[src/rtl/alien_grid.sv]
// alien_grid: ROWS x COLS alien formation sitting downstream of the laser block.
// On each enable tick it resolves a laser hit against the live-alien map
// (using the pre-move grid position), marches the formation, and tracks
// win/loss. It also produces the per-pixel alien colour for the display mux.
//
// Ports:
//   clk, reset    system clock; synchronous active-high reset
//   enable        one-cycle frame tick; all state changes happen only on it
//   xLaser/yLaser laser centre (639,479 when the laser is dead)
//   hPos/vPos     current pixel coordinate
//   killingAlien  registered hit pulse back to the laser block
//   colorAlien    combinational pixel colour (ALIEN / BACKGROUND)
//   xGrid/yGrid   registered formation top-left corner
//   aliensLeft    registered live-alien count
//   gameWon/Lost  registered sticky end-of-game flags
//
// Optional feature macro: ALIEN_SPEEDUP_EN (halves / quarters the move period
// as the formation thins out).
module alien_grid #(
  parameter int COLS         = 8,
  parameter int ROWS         = 4,
  parameter int PITCH_X      = 64,
  parameter int PITCH_Y      = 32,
  parameter int ALIEN_W      = 40,
  parameter int ALIEN_H      = 20,
  parameter int X_START      = 64,
  parameter int Y_START      = 40,
  parameter int STEP_X       = 4,
  parameter int STEP_Y       = 16,
  parameter int MOVE_PERIOD  = 8,
  parameter int SCREEN_WIDTH = 640,
  parameter int INVASION_Y   = 400,
  parameter int ALIEN        = 2,
  parameter int BACKGROUND   = 0
) (
  input  logic       clk,
  input  logic       reset,
  input  logic       enable,
  input  logic [9:0] xLaser,
  input  logic [9:0] yLaser,
  input  logic [9:0] hPos,
  input  logic [9:0] vPos,
  output logic       killingAlien,
  output logic [2:0] colorAlien,
  output logic [9:0] xGrid,
  output logic [9:0] yGrid,
  output logic [5:0] aliensLeft,
  output logic       gameWon,
  output logic       gameLost
);
  localparam int N   = ROWS * COLS;
  localparam int IW  = (N > 1) ? $clog2(N) : 1;
  localparam int PXS = $clog2(PITCH_X);
  localparam int PYS = $clog2(PITCH_Y);
  localparam int CW  = $clog2(MOVE_PERIOD);

  localparam logic [10:0] SPAN_X   = 11'(COLS * PITCH_X);
  localparam logic [10:0] SPAN_Y   = 11'(ROWS * PITCH_Y);
  localparam logic [9:0]  MASK_X   = 10'(PITCH_X - 1);
  localparam logic [9:0]  MASK_Y   = 10'(PITCH_Y - 1);
  localparam logic [9:0]  AW       = 10'(ALIEN_W);
  localparam logic [9:0]  AH       = 10'(ALIEN_H);
  localparam logic [9:0]  COLS10   = 10'(COLS);
  // Full formation extent (dead columns included) for the right-edge test.
  localparam logic [10:0] RIGHT_OFF = 11'(STEP_X + (COLS - 1) * PITCH_X + ALIEN_W);
  localparam logic [10:0] BOT_OFF   = 11'((ROWS - 1) * PITCH_Y + ALIEN_H);

  typedef struct packed {
    logic          hit;
    logic [IW-1:0] idx;
  } loc_t;

  // Box test of a point against the formation; division by the power-of-two
  // pitch is done with shifts and masks.
  function automatic loc_t locate(input logic [9:0] px, input logic [9:0] py,
                                  input logic [9:0] gx, input logic [9:0] gy);
    logic [9:0] rx, ry;
    loc_t r;
    rx = px - gx;
    ry = py - gy;
    r.hit = (px >= gx) && (py >= gy) &&
            ({1'b0, rx} < SPAN_X) && ({1'b0, ry} < SPAN_Y) &&
            ((rx & MASK_X) < AW) && ((ry & MASK_Y) < AH);
    r.idx = IW'((ry >> PYS) * COLS10 + (rx >> PXS));
    return r;
  endfunction

  logic [N-1:0]  alive_q, alive_d;
  logic          dir_q, dir_d;
  logic [CW-1:0] cnt_q, cnt_d;
  logic [9:0]    xgrid_q, xgrid_d, ygrid_q, ygrid_d;
  logic [5:0]    left_q, left_d;
  logic          kill_q, kill_d, won_q, won_d, lost_q, lost_d;

  loc_t          las, pix;
  logic          hit, rev;
  logic [CW-1:0] per_m1;

  always_comb begin
`ifdef ALIEN_SPEEDUP_EN
    if (left_q <= 6'(N / 4))      per_m1 = CW'(MOVE_PERIOD / 4 - 1);
    else if (left_q <= 6'(N / 2)) per_m1 = CW'(MOVE_PERIOD / 2 - 1);
    else                          per_m1 = CW'(MOVE_PERIOD - 1);
`else
    per_m1 = CW'(MOVE_PERIOD - 1);
`endif
  end

  always_comb begin
    alive_d = alive_q;
    dir_d   = dir_q;
    cnt_d   = cnt_q;
    xgrid_d = xgrid_q;
    ygrid_d = ygrid_q;
    left_d  = left_q;
    kill_d  = kill_q;
    won_d   = won_q;
    lost_d  = lost_q;
    rev     = 1'b0;
    las     = locate(xLaser, yLaser, xgrid_q, ygrid_q);
    hit     = las.hit && alive_q[las.idx];
    if (enable) begin
      kill_d = 1'b0;
      if (!won_q && !lost_q) begin
        // A pending kill pulse blocks evaluation so one shot kills once.
        if (!kill_q && hit) begin
          alive_d[las.idx] = 1'b0;
          left_d = left_q - 6'd1;
          kill_d = 1'b1;
          if (left_q == 6'd1) won_d = 1'b1;
        end
        // ">=" lets a counter beyond a shortened period wrap at once.
        if (cnt_q >= per_m1) begin
          cnt_d = '0;
          if (dir_q) begin
            if ({1'b0, xgrid_q} + RIGHT_OFF <= 11'(SCREEN_WIDTH))
              xgrid_d = xgrid_q + 10'(STEP_X);
            else
              rev = 1'b1;
          end else begin
            if (xgrid_q >= 10'(STEP_X)) xgrid_d = xgrid_q - 10'(STEP_X);
            else                        rev = 1'b1;
          end
          if (rev) begin
            ygrid_d = ygrid_q + 10'(STEP_Y);
            dir_d   = ~dir_q;
            if ({1'b0, ygrid_d} + BOT_OFF >= 11'(INVASION_Y)) lost_d = 1'b1;
          end
        end else begin
          cnt_d = cnt_q + CW'(1);
        end
      end
    end
  end

  always_ff @(posedge clk) begin
    if (reset) begin
      alive_q <= '1;
      dir_q   <= 1'b1;
      cnt_q   <= '0;
      xgrid_q <= 10'(X_START);
      ygrid_q <= 10'(Y_START);
      left_q  <= 6'(N);
      kill_q  <= 1'b0;
      won_q   <= 1'b0;
      lost_q  <= 1'b0;
    end else begin
      alive_q <= alive_d;
      dir_q   <= dir_d;
      cnt_q   <= cnt_d;
      xgrid_q <= xgrid_d;
      ygrid_q <= ygrid_d;
      left_q  <= left_d;
      kill_q  <= kill_d;
      won_q   <= won_d;
      lost_q  <= lost_d;
    end
  end

  always_comb begin
    pix        = locate(hPos, vPos, xgrid_q, ygrid_q);
    colorAlien = (pix.hit && alive_q[pix.idx]) ? 3'(ALIEN) : 3'(BACKGROUND);
  end

  assign killingAlien = kill_q;
  assign xGrid        = xgrid_q;
  assign yGrid        = ygrid_q;
  assign aliensLeft   = left_q;
  assign gameWon      = won_q;
  assign gameLost     = lost_q;
endmodule

[config.mk]
export PLATFORM = ihp-sg13g2
export DESIGN_NAME = alien_grid
export DESIGN_NICKNAME = d
export VERILOG_FILES = /design/src/rtl/alien_grid.sv
export SDC_FILE = /design/constraint.sdc
export NUM_CORES = 1
export LEC_CHECK = 0
export CAP_MARGIN = 20
export CORE_MARGIN = 30
export CORE_UTILIZATION = 60
export DETAILED_ROUTE_END_ITERATION = 10
export DONT_BUFFER_PORTS = 1
export GPL_ROUTABILITY_DRIVEN = 0
export PLACE_DENSITY = 0.77
export RECOVER_POWER = 100
export SYNTH_ARGS = -nofsm -noshare
export SYNTH_HDL_FRONTEND = slang
export SYNTH_SLANG_ARGS = --single-unit
export TNS_END_PERCENT = 10
[constraint.sdc]
create_clock -name clk -period 5.3 [get_ports clk]
set_clock_uncertainty 0.05 [all_clocks]
set_input_delay 1.06 -clock clk [delete_from_list [all_inputs] [get_ports clk]]
set_output_delay 1.06 -clock clk [all_outputs]
set_load 0.1 [all_outputs]
After elaboration in Yosys (flattened, before gate mapping):

Index checks and enable logic that the tools add are counted.

* register bits after elaboration: 65
* input port bits: 43
* logic and storage cells: 90

* $add $sub $neg: 13
* magnitude comparators: 19
* equal/unequal tests: 2
* multiplexer cells: 19
* bitwise logic cells: 3
* reduce and logical (&&, ||, !) cells: 25

Operator list (number)
* $ge A10 B10 Y1: 4
* $sub A10 B10 Y10: 4
* $and A32 B32 Y32: 1
* $not A32 Y32: 1
* $mux W10: 3
* $lt A10 B10 Y1 const B: 2
* $lt A10 B8 Y1 const B: 2
* $logic_and A1 B1 Y1: 15
* $lt A5 B6 Y1 const B: 2
* $lt A6 B6 Y1 const B: 2
* $add A10 B7 Y11 const B: 1
* $add A10 B9 Y11 const B: 1
* $ge A11 B9 Y1 const B: 1
* $le A11 B10 Y1 const B: 1
* $mux W1: 11
* $add A10 B3 Y10 const B: 1
* $add A10 B5 Y10 const B: 1
* $add A5 B4 Y5: 2
* $bmux W1 S5: 2
* $ge A10 B3 Y1 const B: 1
* $lt A5 B5 Y1 const B: 2
* $reduce_and A5 Y1: 2
* $sub A10 B3 Y10 const B: 1
* $reduce_and A4 Y1: 2
* 14 further kinds: 16

Longest topological paths before layout:

Gate-level depths: netlist of run 1.

* depth in word-level cells: 10
* mapped depth: 15
* gate-level depth less buffers: 11

Worst setup path before layout of run 1:

No wires, ideal clock.

* kind: input port to output port
* start point: input port hPos[2]
* end point: output port colorAlien[1]
* arrival: 2.795 ns
* data required time: 4.190 ns
* setup slack: 1.395 ns
* cell stages on the path: 11
* path buffers: 0
* cell sequence: nor2b_1 -> a221oi_1 -> nor3_1 -> o21ai_1 -> o21ai_1 -> nand2_1 -> xnor2_1 -> mux4_1 -> mux4_1 -> mux2_1 -> and4_1

* longest elaborated chain between the ends: 8
* elaborated cells on any way between the ends: 14
* classes of those cells: 2 x add/sub; 3 x order compare; 3 x mux; 6 x reduce/logical

RTL lines
* start: declaration: RTL line 41 `input logic [9:0] hPos,`
* parallel branches: the longest is 6 deep, another holds $sub A10 B10 Y10
* $logic_and A1 B1 Y1 (*): RTL line 182 `colorAlien = (pix.hit && alive_q[pix.idx]) ? 3'(ALIEN) : 3'(BACKGROUND);`
* $mux W2 (*): RTL line 182
* end: declaration: RTL line 44 `output logic [2:0] colorAlien,`

Mark *: on every way between the ends. The select of a mux whose other input is x is not followed.

Final worst setup path of run 1:

Same ends and word-level chain as after synthesis.

==> results.json, run 1 <==
{
  "cts_resized": 0,
  "holdWs_ps": 268,
  "powerDensity_nw_per_um2": 112,
  "cts-buffers-inserted": 17,
  "leakagePower_nw": 370,
  "insertion_delay_ps": 330,
  "synth_cells": 635,
  "cp-end-kind": "primary output",
  "reg2reg_slack_ps": 1690,
  "synth.most_common_cell": "nor2_1",
  "drv_fanout": 1,
  "vias": 4584,
  "routed_wl_um": 18900,
  "grt_pass1_wl_um": 29400,
  "drtIter0Drc": 359,
  "maxCapViolations": 0,
  "min_path_type": "flop to flop",
  "ys_ff_latch": 59,
  "ys_types": 37,
  "ys_warn_count": 1,
  "netlist_area_um2": 9000,
  "dieHeight_um": 182,
  "fin_crit_ps": 4410,
  "final_util_pct": 64.5,
  "drv_slew": 0,
  "dieArea_um2": 33300,
  "taps": 0,
  "grt_antenna_before_repair": 0,
  "drt_pass1_iterations": 5,
  "irDropWorstVdd_mv": 1.17,
  "holdBufCountCts": 0,
  "cp_max_fo": 7,
  "grt_setup_unrepaired": "false",
  "postCtsSetupBuffers": 0,
  "track_usage_pct": 7.63,
  "rows": 32,
  "diodes": 0,
  "syn2layout_area_growth_pct": 5.60,
  "fillCellCount": 792,
  "drc": 0,
  "cts.sinks": 59,
  "place_area_um2": 9140,
  "synth_flop_cell": "dfrbpq_1",
  "synth_top_area_share_pct": 32.1,
  "synth_seq_area_share_pct": 32.1,
  "initial_core_util_pct": 61.0,
  "stdcell_count": 696,
  "layout.nets": 736,
  "grt_pass1_vias": 4461,
  "arrival_ps": 3300,
  "io_pins": 75,
  "power_mw": 1.06,
  "coreArea_um2": 14700,
  "ant_nets": 0,
  "ys_top_cells_by_area": "dfrbpq_1 (32%), xnor2_1 (6.0%), mux2_1 (5.8%)",
  "cts-root-buf": "buf_4",
  "chipWidth_um": 182,
  "dp_hpwl_um": 15100,
  "dpl_worst_slack_ps": 892,
  "violations": "max-fanout violations",
  "setup_viol": 0,
  "synthTopCellsByCount": "nor2_1 (62), inv_1 (61), dfrbpq_1 (59), nand2_1 (42), a22oi_1 (40)",
  "htreeDepth": 4,
  "cts_tree": "done",
  "place_inst": 674,
  "period_share_pct": 83.3,
  "final_layout_size_suffix_gt1_share_pct": 3.16,
  "clockBufferDepth": 2,
  "required_ps": 4190,
  "finalInstanceArea_um2": 9510,
  "viasPerCell": 6.59,
  "outcome": "finished with violations",
  "synth_largest_area_cell": "dfrbpq_1",
  "postSynthAreaPerCell_um2": 14.2,
  "clk_pin_slew_ps": 30,
  "finalWorstSetupSlack_ps": 887,
  "grt_overflow": 0,
  "io_buffers": 0,
  "fmax_mhz": 227,
  "crit_type": "input port to primary output",
  "tightest_slew_ps": 727,
  "hold_violations": 0,
  "wl_per_cell_um": 27.1,
  "slew_headroom_pct": 71.0,
  "grt_max_degree": 27,
  "cp-start-kind": "input port",
  "reg2regPathDepth": 13,
  "final.setup.tns_ps": 0,
  "min_path_cells": 2
}
flip-flops by register name, indices dropped and copies added, names as in the netlist:
name          cells
gameWon           1
alive_q          32
aliensLeft        6
killingAlien      1
xGrid             8
dir_q             1
gameLost          1
yGrid             6
cnt_q             3
kinds of logic after synthesis:
kind of cell,count (synthesis),synth area share (%)
other cells,2,0.161
simple gates,237,23.7
compound gates,135,16.0
mux,41,10.7
flops,59,32.1
buf+inv,112,9.37
xor+xnor,49,7.90
metal layers:
layer | track usage (%) | routed length [µm] | vias up
Metal5 | 0 | 64 | -
Metal4 | 0.0927 | 926 | 8
Metal1 | - | - | 2310
Metal2 | 19.9 | 9870 | 2117
Metal3 | 11.5 | 8000 | 149
area by class of cell:
class                      instances  area [µm²]  share of cell area [%]
timing repair buffer              25         181                    1.91
multi-input combinational        462        5200                    54.7
inverter                          61         332                    3.49
clock buffer                      17         392                    4.12
sequential                        59        2890                    30.4
tie                               67         486                    5.12
clock inverter                     5        27.2                   0.286
where the power goes:
group | switching [mW] | internal (mW) | total (mW)
clock | 0.139 | 0.230 | 0.369
sequential | 0.00428 | 0.566 | 0.570
combinational | 0.0721 | 0.0488 | 0.121
total | 0.215 | 0.845 | 1.06
path summary, 6_finish.rpt:
check	start	to
setup reg to reg	yGrid[5]$_SDFFE_PP1P_	alive_q[20]$_SDFFE_PP1P_
hold / removal	alive_q[19]$_SDFFE_PP1P_	alive_q[19]$_SDFFE_PP1P_
setup / recovery	hPos[2]	colorAlien[1]
hold reg to reg	alive_q[19]$_SDFFE_PP1P_	alive_q[19]$_SDFFE_PP1P_
critical path: stages:
cell      delay [ps]
nor2b_1          140
a221oi_1         140
nor3_1           140
o21ai_1          160
xnor2_1          540
mux4_1           310
mux2_1           120
mux2_1           120
mux2_1           100
and4_1           460
cells in the final DEF, fill, tap and decap left out:
cell type  count
a21oi_1       31
nand2b_1      24
nand4_1        2
nand3b_1       3
and3_1         6
and4_1         2
a21o_1         6
buf_4          1
mux2_1        29
nor3_1        26
o21ai_1       36
a22oi_1       40
buf_1         25
nor2_1        62
mux4_1        11
xor2_1        12
a21oi_2        2
inv_1         66
or3_1          8
xnor2_1       37
nor2b_1       16
dfrbpq_1      59
nand3_1       16
or4_1          3
nand2_1       42
or2_1          7
and2_1         7
a221oi_1      20
nor2b_2        2
buf_8         16
tielo          7
tiehi         60
mux2_2         1
nor4_1        11
No activity file was read; power rests on OpenSTA's default activity.
==> run 2, diff against run 1 <==
- CORE_UTILIZATION: 60 -> 59
- PLACE_DENSITY: 0.77 -> 0.79
- clock period: 5.3 -> 3.7 ns (I/O delays scaled with it)
==> run 2 against run 1 <==
Net effect: the run still ends with max-fanout violations unresolved; utilization increased by 0.082 points; global-route usage decreased by 0.10 points; register-to-register slack got worse by 1200 ps; clock power increased by 41%; flip-flop and latch count unchanged; clock-buffer cell count unchanged; sequential power increased by 43%; total power increased by 43%; critical endpoint unchanged.
==> results.json, run 2 (synthesis results as in run 1) <==
{
  "outcome": "finished with violations",
  "violations": "max-fanout violations",
  "diodes": 0,
  "fin_crit_ps": 3480,
  "setup_viol": 0,
  "required_ps": 2910,
  "finalInstanceArea_um2": 9590,
  "final.setup.tns_ps": 0,
  "grt_antenna_before_repair": 0,
  "hold_violations": 0,
  "chipWidth_um": 184,
  "crit_buf_inv": 2,
  "layout.nets": 744,
  "syn2layout_area_growth_pct": 6.57,
  "coreArea_um2": 14900,
  "regMostFlops": "alive_q",
  "cts-buffers-inserted": 17,
  "regArea_um2": 2890,
  "taps": 0,
  "grt_pass1_wl_um": 29200,
  "min_path_type": "flop to flop",
  "critPathTopFamily": "compound AO/OA/AOI/OAI gates",
  "tightest_slew_ps": 680,
  "period_share_pct": 94.0,
  "drv_fanout": 1,
  "grt_overflow": 0,
  "wl_per_cell_um": 26.8,
  "place_area_um2": 9200,
  "dieHeight_um": 184,
  "clk_pin_slew_ps": 30,
  "irDropWorstVdd_mv": 1.76,
  "crit_chain": "inv_1 > a221oi_1 > nor3_1 > o21ai_1 > o21ai_1 > nand2_1 > xnor2_1 > mux4_1 > mux4_1 > mux2_1 > and4_1 > buf_2",
  "ant_nets": 0,
  "insertion_delay_ps": 330,
  "grt_max_degree": 27,
  "final_cell_mix": "inv_1 (66), nor2_1 (62), tiehi (60), dfrbpq_1 (59), nand2_1 (42)",
  "cts-root-buf": "buf_4",
  "leakagePower_nw": 375,
  "drt_pass1_iterations": 5,
  "io_buffers": 0,
  "track_usage_pct": 7.52,
  "crit_type": "input port to primary output",
  "drtIter0Drc": 365,
  "initial_core_util_pct": 60.6,
  "slowest_stage": "xnor2_1",
  "grt_setup_unrepaired": "false",
  "viasPerCell": 6.46,
  "cp_max_fo": 6,
  "clockBufferDepth": 2,
  "cp-start-kind": "input port",
  "multiInputGateArea_um2": 5210,
  "drv_slew": 0,
  "routed_wl_um": 18900,
  "rows": 32,
  "htreeDepth": 4,
  "vias": 4548,
  "finalWorstSetupSlack_ps": 223,
  "cts.sinks": 59,
  "slew_headroom_pct": 72.9,
  "largest_reg_flops": 32,
  "final_layout_size_suffix_gt1_share_pct": 3.55,
  "final_common_cell": "inv_1",
  "drc": 0,
  "power_mw": 1.52,
  "cp-end-kind": "primary output",
  "io_pins": 75,
  "grt_pass1_vias": 4297,
  "holdBufCountCts": 0,
  "dp_hpwl_um": 15200,
  "dieArea_um2": 33700,
  "maxCapViolations": 0,
  "arrival_ps": 2690,
  "dpl_worst_slack_ps": 43.8,
  "fmax_mhz": 288,
  "powerDensity_nw_per_um2": 158,
  "fillCellCount": 772,
  "critical_path.max_stage_delay_ps": 360,
  "cts_tree": "done"
}
-- run 2: changes by cell type in the layout (fill, tap and decap cells not counted), sizes merged --
cell  delta
buf      +8
-- run 2: worst paths after layout --
check                           slack, ps                      from                       end  cells past startpoint
worst max register to register        500     xGrid[3]$_SDFFE_PP0P_   alive_q[9]$_SDFFE_PP1P_                     11
worst max-delay path                  220                   hPos[4]             colorAlien[1]                     12
worst min register to register        270  alive_q[19]$_SDFFE_PP1P_  alive_q[19]$_SDFFE_PP1P_                      2
worst min-delay path                  270  alive_q[19]$_SDFFE_PP1P_  alive_q[19]$_SDFFE_PP1P_                      2
-- run 2: metal layers --
layer | track usage [%] | vias up | routed length, µm
Metal5 | 0 | - | 10
Metal4 | 0.197 | 2 | 1330
Metal3 | 10.9 | 225 | 7750
Metal1 | - | 2316 | -
Metal2 | 20.1 | 2005 | 9800
-- run 2: timing repair --
| action | CTS | global route |
|---|---|---|
| endpoints found under the setup margin | 0 | 1 |
| setup buffers | 0 | 3 |
| gates resized for setup | 0 | 0 |
-- run 2: where the power goes --
part	total, mW	internal (mW)	switching (mW)
combinational	0.177	0.0715	0.105
clock	0.522	0.329	0.193
sequential	0.817	0.811	0.00604
total	1.52	1.21	0.304
-- run 2: area by class of cell --
class	count	share of cell area [%]
clock buffer	17	4.09
clock inverter	5	0.284
inverter	61	3.46
multi-input combinational	462	54.3
sequential	59	30.1
tie	67	5.07
timing repair buffer	33	2.69
-- run 2: stage by stage --
stage / std cells / hold WS [ps] / utilization (%)
floorplan: 700 / 237 / -
global placement: 679 / 260 / 61.9
detailed placement: 679 / 263 / 61.9
CTS: 701 / 273 / 64.7
global route: 704 / 299 / 64.5
finish: 704 / 274 / 64.5
-- run 2: tightest hold or removal path, stage by stage, from the launching register on --
cell      delay (ps)
dfrbpq_1         190
inv_1             40
a22oi_1           60
==> run 3, diff against run 2 <==
- clock period: 3.7 -> 3.1 ns (I/O delays scaled with it)
==> run 3 against run 2 <==
Net effect: worst setup slack got worse by 80 ps; critical path depth increased by 1; clock-buffer cell count unchanged; register-to-register slack got worse by 110 ps; utilization increased by 1.7 points; cell area increased by 2.6%; sequential share of layout area decreased by 0.73 points; the flow still finishes with violations (max-fanout violations); clock power increased by 21%.
==> results.json, run 3 (synthesis results as in run 1) <==
{
  "regArea_um2": 2890,
  "crit_chain": "nand2b_1 > a221oi_1 > nor3_1 > o21ai_1 > buf_1 > xnor2_1 > buf_8 > mux4_1 > mux2_1 > mux2_1 > mux2_1 > and4_2 > buf_16",
  "period_share_pct": 95.4,
  "min_path_type": "flop to flop",
  "power_mw": 1.82,
  "stdcell_count": 722,
  "rows": 32,
  "place_area_um2": 9360,
  "leakagePower_nw": 363,
  "violations": "max-fanout violations",
  "htreeDepth": 4,
  "clockBufferDepth": 2,
  "final_common_cell": "inv_1",
  "use_metal4_pct": 0.342,
  "clk_pin_slew_ps": 30,
  "chipWidth_um": 184,
  "fillCellCount": 758,
  "diodes": 0,
  "final_layout_size_suffix_gt1_share_pct": 5.54,
  "outcome": "finished with violations",
  "drv_fanout": 1,
  "crit_type": "input port to primary output",
  "coreArea_um2": 14900,
  "metal3_usage_pct": 11.1,
  "critPathTopFamily": "multiplexers",
  "layout.nets": 762,
  "required_ps": 2430,
  "critical_path.max_stage_delay_ps": 230,
  "routed_wl_um": 19300,
  "holdBufCountCts": 0,
  "dieArea_um2": 33700,
  "finalInstanceArea_um2": 9840,
  "ant_nets": 0,
  "multiInputGateArea_um2": 5270,
  "wl_per_cell_um": 26.7,
  "gr-usage-metal2_pct": 20.4,
  "vias": 4716,
  "arrival_ps": 2290,
  "cp_common_cell": "mux2_1",
  "cp_max_fo": 8,
  "tightest_slew_ps": 585,
  "regMostFlops": "alive_q",
  "maxCapViolations": 0,
  "drv_slew": 0,
  "grt_setup_unrepaired": "true",
  "final_util_pct": 66.2,
  "grt_antenna_before_repair": 0,
  "grt_pass1_vias": 4479,
  "grt.busiest_layer": "Metal2",
  "irDropWorstVdd_mv": 3.33,
  "largest_reg_flops": 32,
  "drc": 0,
  "final_cell_mix": "inv_1 (65), nor2_1 (62), tiehi (60), dfrbpq_1 (57), buf_1 (47)",
  "cts_tree": "done",
  "crit_buf_inv": 3,
  "viasPerCell": 6.53,
  "cts-root-buf": "buf_4",
  "fin_crit_ps": 2960,
  "cts.sinks": 59,
  "track_usage_pct": 7.69,
  "cp-end-kind": "primary output",
  "dieHeight_um": 184,
  "cts-buffers-inserted": 17,
  "io_buffers": 0,
  "grt_pass1_wl_um": 29900,
  "setup_viol": 0,
  "drt_pass1_iterations": 5,
  "final.setup.tns_ps": 0,
  "hold_violations": 0,
  "grt_max_degree": 27,
  "insertion_delay_ps": 330,
  "drtIter0Drc": 362,
  "powerDensity_nw_per_um2": 185,
  "grt_overflow": 0,
  "dpl_worst_slack_ps": 100,
  "slowest_stage": "mux4_1",
  "io_pins": 75,
  "initial_core_util_pct": 60.6,
  "dp_hpwl_um": 15600,
  "syn2layout_area_growth_pct": 9.37,
  "slew_headroom_pct": 76.7,
  "place_inst": 694,
  "finalWorstSetupSlack_ps": 143,
  "fmax_mhz": 338,
  "cp-start-kind": "input port",
  "taps": 0,
  "holdWs_ps": 273
}
## run 3: power by group
| part | switching [mW] | internal, mW |
|---|---|---|
| clock | 0.238 | 0.393 |
| sequential | 0.00734 | 0.968 |
| combinational | 0.127 | 0.0870 |
## run 3: routing by layer
layer / routed length (µm) / vias to the layer above
Metal2: 10000 / 2137
Metal4: 1370 / 2
Metal3: 7920 / 225
Metal5: 16 / -
Metal1: - / 2352
## run 3: worst paths after layout
kind	cells past startpoint	start	slack, ps	endpoint
setup reg to reg	12	xGrid[4]$_SDFFE_PP0P_	390	alive_q[9]$_SDFFE_PP1P_
hold / removal	2	alive_q[18]$_SDFFE_PP1P_	270	alive_q[18]$_SDFFE_PP1P_
setup / recovery	13	hPos[3]	140	colorAlien[1]
hold reg to reg	2	alive_q[18]$_SDFFE_PP1P_	270	alive_q[18]$_SDFFE_PP1P_
## run 3: worst register-to-register path, stage delays in order (launching register included)
cell and delay (ps):
dfrbpq_1 210, buf_1 140, nand2b_1 140, a221oi_1 400, nor2_1 270, a221oi_1 190, a221oi_1 120, or3_1 200
a221oi_1 160, a22oi_1 210, nor3_2 120, buf_1 220, a22oi_1 100
## run 3: what timing repair did
item,in CTS,in global routing
gates resized for setup,0,7
endpoints found under the setup margin,0,1
setup buffers,0,6
## run 3: area by class of cell
class	count	area share, %
clock buffers	17	3.98
clock inverters	5	0.276
inverters	61	3.43
multi-input cells	462	53.5
flip-flops and latches	59	29.4
tie cells	67	4.94
repair buffers	51	4.50
